<file path="src/rtl/rgb_led_sequencer.sv">
// rgb_led_sequencer
//   Steps an active-LED index across NUM_LEDS outputs at STEP_HZ and drives
//   the LEDs in one of four modes: rotate, ping-pong, PWM breathe, hold.
// Ports
//   clock_12mhz : single clock, rising edge
//   reset       : synchronous, active-high
//   enable      : run (1) / pause (0); pause blanks the LEDs, keeps state
//   mode        : 00 ROTATE, 01 PINGPONG, 10 BREATHE, 11 HOLD
//   led         : registered LED drive, 1 = on
//   step_pulse  : registered one-cycle pulse per step
//   active_idx  : current index register
module rgb_led_sequencer #(
  parameter  int CLK_HZ     = 12_000_000,
  parameter  int STEP_HZ    = 1,
  parameter  int NUM_LEDS   = 3,
  parameter  int PWM_BITS   = 8,
  localparam int STEP_TICKS = CLK_HZ / STEP_HZ,
  localparam int TICK_W     = $clog2(STEP_TICKS),
  localparam int IDX_W      = $clog2(NUM_LEDS)
) (
  input  logic                clock_12mhz,
  input  logic                reset,
  input  logic                enable,
  input  logic [1:0]          mode,
  output logic [NUM_LEDS-1:0] led,
  output logic                step_pulse,
  output logic [IDX_W-1:0]    active_idx
);

  localparam logic [1:0] M_ROTATE   = 2'b00;
  localparam logic [1:0] M_PINGPONG = 2'b01;
  localparam logic [1:0] M_BREATHE  = 2'b10;
  localparam logic [1:0] M_HOLD     = 2'b11;

  localparam logic [TICK_W-1:0]   TICK_LAST = TICK_W'(STEP_TICKS - 1);
  localparam logic [IDX_W-1:0]    IDX_LAST  = IDX_W'(NUM_LEDS - 1);
  localparam logic [PWM_BITS-1:0] PWM_MAX   = '1;

  logic [TICK_W-1:0]   tick;
  logic [IDX_W-1:0]    idx, idx_nxt;
  logic                dir, dir_nxt;
  logic [PWM_BITS-1:0] pwm_cnt, duty;
  logic                duty_dir;
  logic [1:0]          mode_q;
  logic                mode_chg, step;
  logic [NUM_LEDS-1:0] led_nxt;

  // A mode change restarts the timer, so it can never coincide with a step.
  assign mode_chg = (mode != mode_q);
  assign step     = enable && (mode != M_HOLD) && !mode_chg && (tick == TICK_LAST);

  assign active_idx = idx;

  // Index / direction next-state. ROTATE and BREATHE wrap, PINGPONG bounces.
  always_comb begin
    idx_nxt = idx;
    dir_nxt = dir;
    if (step) begin
      if (mode == M_PINGPONG) begin
        if (!dir) begin
          if (idx == IDX_LAST) begin
            dir_nxt = 1'b1;
            idx_nxt = idx - 1'b1;
          end else begin
            idx_nxt = idx + 1'b1;
          end
        end else begin
          if (idx == '0) begin
            dir_nxt = 1'b0;
            idx_nxt = idx + 1'b1;
          end else begin
            idx_nxt = idx - 1'b1;
          end
        end
      end else begin
        idx_nxt = (idx == IDX_LAST) ? '0 : idx + 1'b1;
      end
    end
  end

  // Per-LED decode: only the active lane may light; in BREATHE it is gated
  // by the PWM compare.
  for (genvar i = 0; i < NUM_LEDS; i++) begin : g_led
    assign led_nxt[i] = enable && (idx == IDX_W'(i)) &&
                        ((mode != M_BREATHE) || (pwm_cnt < duty));
  end

  always_ff @(posedge clock_12mhz) begin
    if (reset) begin
      tick       <= '0;
      idx        <= '0;
      dir        <= 1'b0;
      pwm_cnt    <= '0;
      duty       <= '0;
      duty_dir   <= 1'b0;
      mode_q     <= M_ROTATE;
      step_pulse <= 1'b0;
      led        <= '0;
    end else begin
      mode_q     <= mode;
      idx        <= idx_nxt;
      dir        <= dir_nxt;
      step_pulse <= step;
      led        <= led_nxt;

      if (mode_chg || (mode == M_HOLD))
        tick <= '0;
      else if (enable)
        tick <= (tick == TICK_LAST) ? '0 : tick + 1'b1;

      if (mode_chg) begin
        pwm_cnt  <= '0;
        duty     <= '0;
        duty_dir <= 1'b0;
      end else if (enable && (mode == M_BREATHE)) begin
        pwm_cnt <= pwm_cnt + 1'b1;
        if (step) begin
          duty     <= '0;
          duty_dir <= 1'b0;
        end else if (pwm_cnt == PWM_MAX) begin
          // Triangle ramp: turn around at either end instead of wrapping.
          if (!duty_dir) begin
            if (duty == PWM_MAX) begin
              duty_dir <= 1'b1;
              duty     <= duty - 1'b1;
            end else begin
              duty <= duty + 1'b1;
            end
          end else begin
            if (duty == '0) begin
              duty_dir <= 1'b0;
              duty     <= duty + 1'b1;
            end else begin
              duty <= duty - 1'b1;
            end
          end
        end
      end
    end
  end

endmodule

</file>
<file path="config.mk">
export PLATFORM = ihp-sg13g2
export DESIGN_NAME = rgb_led_sequencer
export DESIGN_NICKNAME = d
export VERILOG_FILES = /design/src/rtl/rgb_led_sequencer.sv
export SDC_FILE = /design/constraint.sdc
export NUM_CORES = 1
export LEC_CHECK = 0
export BUFFER_PORTS_ARGS = -buffer_cell sg13g2_buf_4
export CAP_MARGIN = 20
export CORE_MARGIN = 20
export CORE_UTILIZATION = 45
export DETAILED_ROUTE_END_ITERATION = 12
export GPL_ROUTABILITY_DRIVEN = 0
export GPL_TIMING_DRIVEN = 0
export PLACE_DENSITY = 0.74
export REMOVE_ABC_BUFFERS = 1
export SLEW_MARGIN = 20
export SYNTH_ARGS = -nofsm -noshare
export SYNTH_HDL_FRONTEND = slang
export SYNTH_SLANG_ARGS = --single-unit
</file>
<file path="constraint.sdc">
create_clock -name clock_12mhz -period 1.59 [get_ports clock_12mhz]
set_input_delay 0.3975 -clock clock_12mhz [delete_from_list [all_inputs] [get_ports clock_12mhz]]
set_output_delay 0.3975 -clock clock_12mhz [all_outputs]
set_load 0.1 [all_outputs]
</file>
==> results of run 1 <==
-- stage by stage --
step | TNS [ns] | hold WS, ns | setup slack (ns) | util [%] | area (um2)
2_1_floorplan | -0.695 | 0.296 | -0.0801 | - | 5440
3_3_place_gp | -14.14 | 0.312 | -0.656 | 51.1 | 5580
3_5_place_dp | -12.81 | 0.249 | -0.567 | 52.1 | 5690
4_1_cts | 0 | 0.264 | 0.0160 | 54.3 | 5930
5_1_grt | 0 | 0.289 | 0.0202 | 54.9 | 6000
6_report | 0 | 0.261 | 0.132 | 54.9 | 6000
-- power groups by stage --
stage / clock (mW) / combinational [mW] / sequential (mW)
after global placement: 0 / 0.0598 / 1.73
after floorplan: 0 / 0.0357 / 1.73
final: 0.508 / 0.0700 / 1.70
after CTS: 0.523 / 0.0664 / 1.70
after global routing: 0.569 / 0.0786 / 1.70
after detailed placement: 0 / 0.0642 / 1.73
-- worst paths after layout --
path / to / slack (ns) / depth (start not counted)
setup / recovery: tick[17] / 0.13 / 10
hold / removal: led[0] / 0.26 / 1
setup reg to reg: tick[17] / 0.16 / 10
hold reg to reg: led[0] / 0.26 / 1
-- kinds of logic after synthesis --
family          synth area share, %
mux                           0.700
flops                          47.2
other cells                   0.140
buf+inv                        3.88
xor+xnor                       10.1
compound gates                 8.99
simple gates                   29.0
-- sequential cells by signal, indices dropped and copies added, names as in the netlist --
signal and flops:
dir 1, active_idx 2, duty_dir 1, led 3
tick 24, duty 8, step_pulse 1, mode_q 2
pwm_cnt 8
-- final cells by class --
| type | instances | share of cell area (%) |
|---|---|---|
| Inverter | 18 | 1.63 |
| Clock inverter | 6 | 0.544 |
| Sequential cell | 50 | 40.8 |
| Multi-Input combinational cell | 245 | 42.3 |
| Tie cell | 50 | 6.05 |
| Clock buffer | 9 | 2.18 |
| Timing Repair Buffer | 38 | 6.47 |
-- per-layer routing --
layer   vias up  share of wire, %  track usage, %  wire length (um)
Metal4        0               4.1          0.0856               335
Metal3       75                39            7.75              3200
Metal5        -                 0               0                 0
Metal2     1050                57            15.0              4710
Metal1     1277                 -               -                 -
-- Yosys cell counts (3+ instances only) --
library cell  instances
a21o_1                6
a21oi_1              15
a221oi_1              9
a22oi_1               5
buf_1                13
dfrbpq_1             50
inv_1                18
nand2_1              16
nand2b_1             16
nand3_1              19
nand3b_1              4
nand4_1               7
nor2_1               58
nor2b_1              10
nor3_1               11
nor4_1                6
nor4_2                4
o21ai_1               6
or2_1                 3
xnor2_1              25
xor2_1               11
-- layout by cell type (no fill, tap or decap), drive strengths merged --
| cell | instances |
|---|---|
| or4 | 3 |
| tiehi | 50 |
| nand4 | 7 |
| a21oi | 16 |
| nand2b | 16 |
| nor2b | 11 |
| xnor2 | 25 |
| dfrbpq | 50 |
| or2 | 3 |
| xor2 | 11 |
| buf | 47 |
| and4 | 2 |
| a221oi | 9 |
| nor3 | 12 |
| nor2 | 58 |
| and2 | 1 |
| a22oi | 5 |
| nand2 | 16 |
| or3 | 3 |
| nand3b | 4 |
| nor4 | 10 |
| inv | 24 |
| o21ai | 6 |
| nand3 | 19 |
| a21o | 6 |
| mux2 | 2 |
-- timing repair --
item / CTS / global route
setup buffers: 7 / 6
setup endpoints to repair: 29 / 20
hold buffers: 0 / 0
pin swaps: 3 / 4
resized for setup: 4 / 3
hold endpoints to repair: 0 / 0
==> out/results.txt, run 1 <==
Syn Inst Count: 328
Min-Delay Path Class: flip-flop to flip-flop
CP dominant cell by count: buf_4
area delta synth->final: 15.6%
Power Internal: 1.94 mW
worst path bufs/invs: 5
Die Ht: 147 um
Seq pwr share: 74.6%
largest net degree at the start of global routing: 9
DR iter-0 viols: 180
nets: 417
combinational share of power: 3.1%
total I/O pin count: 11
share of layout cells above drive strength 1: 9.38%
first-pass GRT wire length: 13900 um
initial antenna violation count: 0
FMAX: 686 MHz
VDD IR max: 0.00343 V
clock sinks: 50
DR vias: 2402
Pwr Total: 2.28 mW
setup skew after layout: 0.00958 ns
non-filler cells, final: 416
P_sw: 0.338 mW
Max FO, Critical Path: 8
power per cell area: 380 nW/um2
GRT Resource Usage Total: 5.48%
slew margin rel.: 86.9%
fin crit period: 1.46 ns
Tcrit/Tclk final: 91.7%
DR WL/cell: 19.8 um
actual slew at the worst max-slew pin: 0.329 ns
Placed Cells: 388
TritonCTS clock tree: built
Largest stage delay, worst path: 0.15 ns
crit path launch: mode[1]
Routed Wire Length: 8250 um
RR Startpoint: tick[1]
Slew Viols, Final: 0
area of the multi-input gates: 2540 um2
clock network latency to the later pin of the worst-skew pair: 0.24 ns
max cap viols: 0
clock buffer depth: 2
Fillers: 636
Worst setup EP type: flip-flop
Top FF cell, synth: dfrbpq_1
Num CTS Buffers: 9
Critical Setup Path Class: primary input to flip-flop
hold wc startpoint: active_idx[0]
vias in the first global route: 2402
Yosys cell types: 33
Die W: 147 um
Top Family by Delay on Critical Path: buffers and inverters
Ant. Diodes: 0
worst path required time: 1.71 ns
Fin. Hold Viols: 0
Pre-antenna DRT Iters: 4
Synth warnings: 1
Mapped Area: 5190 um2
final setup fails: 0
CORE AREA: 10900 um2
top post-synthesis cells by area: dfrbpq_1, nor2_1, xnor2_1
Port Buffer Count: 10
Mean Syn Cell Area: 15.8 um2
Lkg Pwr: 322 nW
CTS clk-pin slew, worst paths: 0.05 ns
Final HPWL DP: 6120 um
Critical Path Source Type: primary input
Arr. time, crit path: 1.57 ns
GRT overflow: 0
Clock power frac: 22.3%
status: complete, no violations
H-tree depth: 3
CP cell instances: buf_4 > xnor2_1 > nand3b_1 > buf_4 > buf_2 > a21o_1 > buf_2 > nand2b_1 > buf_4 > nor2_1
max-fanout violation count: 0
flop and latch count out of synthesis: 50
Net Sw Frac: 14.8%
register area: 2450 um2
Tap Cells: 0
Seq/Total Area, Yosys: 47.2%
DRC violations left: 0
most area-hungry cell type in the Yosys netlist: dfrbpq_1
root buf cell: buf_4
post-DR vias/cell: 5.77
RSZ-0062 raised after global routing: false
area of the die: 21700 um2
Starting Density: 47.5%
Final ANT Viol Nets: 0
top cell type's share of synthesized area: 47.2%
FP Rows: 27
worst-path cell with the longest stage delay: a21o_1
No activity file was read; power rests on OpenSTA's default activity.
==> run 2, diff against run 1 <==
Settings changed: CELL_PAD_IN_SITES_DETAIL_PLACEMENT set to 2, CELL_PAD_IN_SITES_GLOBAL_PLACEMENT set to 2, CORE_UTILIZATION 45 to 37, PLACE_DENSITY 0.74 to 0.86.
==> run 2 against run 1 <==
Compared with the run above:
- final cell count increased by 1.2%
- worst hold slack improved by 0.018 ns
- first-iteration DRC count decreased by 66%
- count of clock-buffer cells in the layout unchanged
- utilization decreased by 9.6 points
- die area increased by 16%
- combinational power increased by 4.3%
- power increased by 0.73%
- largest power group unchanged
- sequential cell count unchanged
==> out/results.txt, run 2 (synthesis gave the netlist of run 1 again) <==
status: complete, no violations
area delta synth->final: 17.0%
fin util: 45.3% (-9.6 points)
area of the die: 25100 um2 (+16%)
Pre-antenna DRT Iters: 4 (unchanged)
Lkg Pwr: 464 nW (+44%)
Placed Cells: 388 (unchanged)
FP Rows: 30 (+11%)
Tap Cells: 0 (unchanged)
Fillers: 901 (+42%)
Final HPWL DP: 7380 um (+21%)
Die W: 158 um (+7.5%)
worst path required time: 1.72 ns (about the same)
power per cell area: 378 nW/um2 (-0.41%)
total I/O pin count: 11 (unchanged)
most frequent cells in the layout: nor2_1, tiehi, dfrbpq_1
Worst setup EP type: flip-flop
hold wc startpoint: active_idx[0]
reg-to-reg endpoint: tick[20]
Cell Area, Placed: 5690 um2 (unchanged)
H-tree depth: 3 (unchanged)
max reg flops: 24 (unchanged)
FMAX: 640 MHz (-6.8%)
GRT overflow: 0 (unchanged)
Arr. time, crit path: 1.70 ns (+0.13 ns)
Pwr Total: 2.30 mW (+0.73%)
clock sinks: 50 (unchanged)
Starting Density: 38.7% (-8.7 points)
share of layout cells above drive strength 1: 9.74% (+0.36 points)
area of the multi-input gates: 2540 um2 (+0.21%)
DR vias: 2356 (-1.9%)
Regs by FF count: tick: 24 flops, duty: 8 flops, pwm_cnt: 8 flops
Min-Delay Path Class: flip-flop to flip-flop
Post-Layout Inst Area: 6070 um2 (+1.1%)
TritonCTS clock tree: built
clock buffer depth: 2 (unchanged)
most common cell after layout, fill and taps aside: nor2_1
Hold Path Depth: 1 (unchanged)
CORE AREA: 13400 um2 (+23%)
fin crit period: 1.56 ns (+0.106 ns)
Final ANT Viol Nets: 0 (unchanged)
Critical Setup Path Class: primary input to flip-flop
register area: 2450 um2 (about the same)
DR iter-0 viols: 62 (-66%)
GRT Resource Usage Total: 5.52% (+0.032 points)
Largest Register: tick
Reg2Reg Depth: 9 (-1)
worst setup margin: 0.0264 ns (-0.106 ns)
Hold WS: 0.279 ns (+0.0182 ns)
CTS clk-pin slew, worst paths: 0.05 ns (about the same)
Critical Path Source Type: primary input
DR WL/cell: 24.5 um (+24%)
Fin. Hold Viols: 0 (unchanged)
nets: 422 (+1.2%)
Port Buffer Count: 10 (unchanged)
Max FO, Critical Path: 7 (-1)
Register-to-Register Setup Slack: 0.05 ns (-0.11 ns)
VDD IR max: 0.00579 V (+69%)
root buf cell: buf_4
DRC violations left: 0 (unchanged)
setup skew after layout: 0.00872 ns (-0.000861 ns)
max-fanout violation count: 0 (unchanged)
clock network latency to the later pin of the worst-skew pair: 0.24 ns (about the same)
Ant. Diodes: 0 (unchanged)
vias in the first global route: 2524 (+5.1%)
post-DR vias/cell: 5.60 (-3.1%)
Tcrit/Tclk final: 98.3% (+6.7 points)
RR Startpoint: tick[1]
non-filler cells, final: 421 (+1.2%)
final setup fails: 0 (unchanged)
Die Ht: 158 um (+7.5%)
slew margin rel.: 88.2% (+1.3 points)
endpoint with the worst hold slack: led[0]
dpl ws: -0.629 ns (-0.0613 ns)
Slew Viols, Final: 0 (unchanged)
initial antenna violation count: 0 (unchanged)
max cap viols: 0 (unchanged)
actual slew at the worst max-slew pin: 0.297 ns (-0.0321 ns)
setup tns final: 0 ns (unchanged)
Num CTS Buffers: 9 (unchanged)
largest net degree at the start of global routing: 9 (unchanged)
Routed Wire Length: 10300 um (+25%)
first-pass GRT wire length: 16100 um (+16%)
[run 2: changes by cell type in the layout (fill, tap and decap cells not counted)]
cell	change
buf_1	+5
buf_2	-3
dfrbpq_1	-1
dfrbpq_2	+1
buf_4	+2
nand2b_2	+1
nand2b_1	-1
buf_8	+1
[run 2: routing by layer]
metal | track usage, % | part of all wire (%) | wire length [um] | up-vias
Metal5 | 0 | 0 | 0 | -
Metal4 | 0.0717 | 0.60 | 62 | 0
Metal3 | 7.81 | 37 | 3800 | 13
Metal2 | 15.1 | 63 | 6460 | 1046
Metal1 | - | - | - | 1297
[run 2: report_power, final]
group	switching [mW]	internal, mW
clock	0.301	0.220
combinational	0.0497	0.0233
sequential	0.00245	1.70
total	0.353	1.94
[run 2: how the worst max path moves through the flow]
stage / endpoint / startpoint
after floorplan: tick[18] / enable
after global placement: tick[17] / mode[1]
after detailed placement: tick[16] / mode[1]
after CTS: duty[1] / tick[4]
after global routing: tick[21] / tick[1]
final: tick[20] / enable
[run 2: worst max-delay path, cell delays in order]
cell     delay, ns
buf_4         0.09
nand4_1       0.12
buf_2         0.12
buf_1         0.09
nor4_2        0.20
nand4_1       0.24
buf_4         0.15
nor3_1        0.11
xnor2_1       0.12
nor2_1        0.04
[run 2: cell type report]
type                    count  area share [%]
multi-input cells         245            41.9
flip-flops and latches     50            40.4
repair buffers             43            7.42
tie cells                  50            5.98
clock buffers               9            2.15
inverters                  18            1.61
clock inverters             6           0.538
[run 2: timing repair]
action,4_1_cts,5_1_grt
endpoints found under the setup margin,21,17
hold buffers,0,0
setup buffers,7,11
pin swaps,4,5
resized for setup,7,4
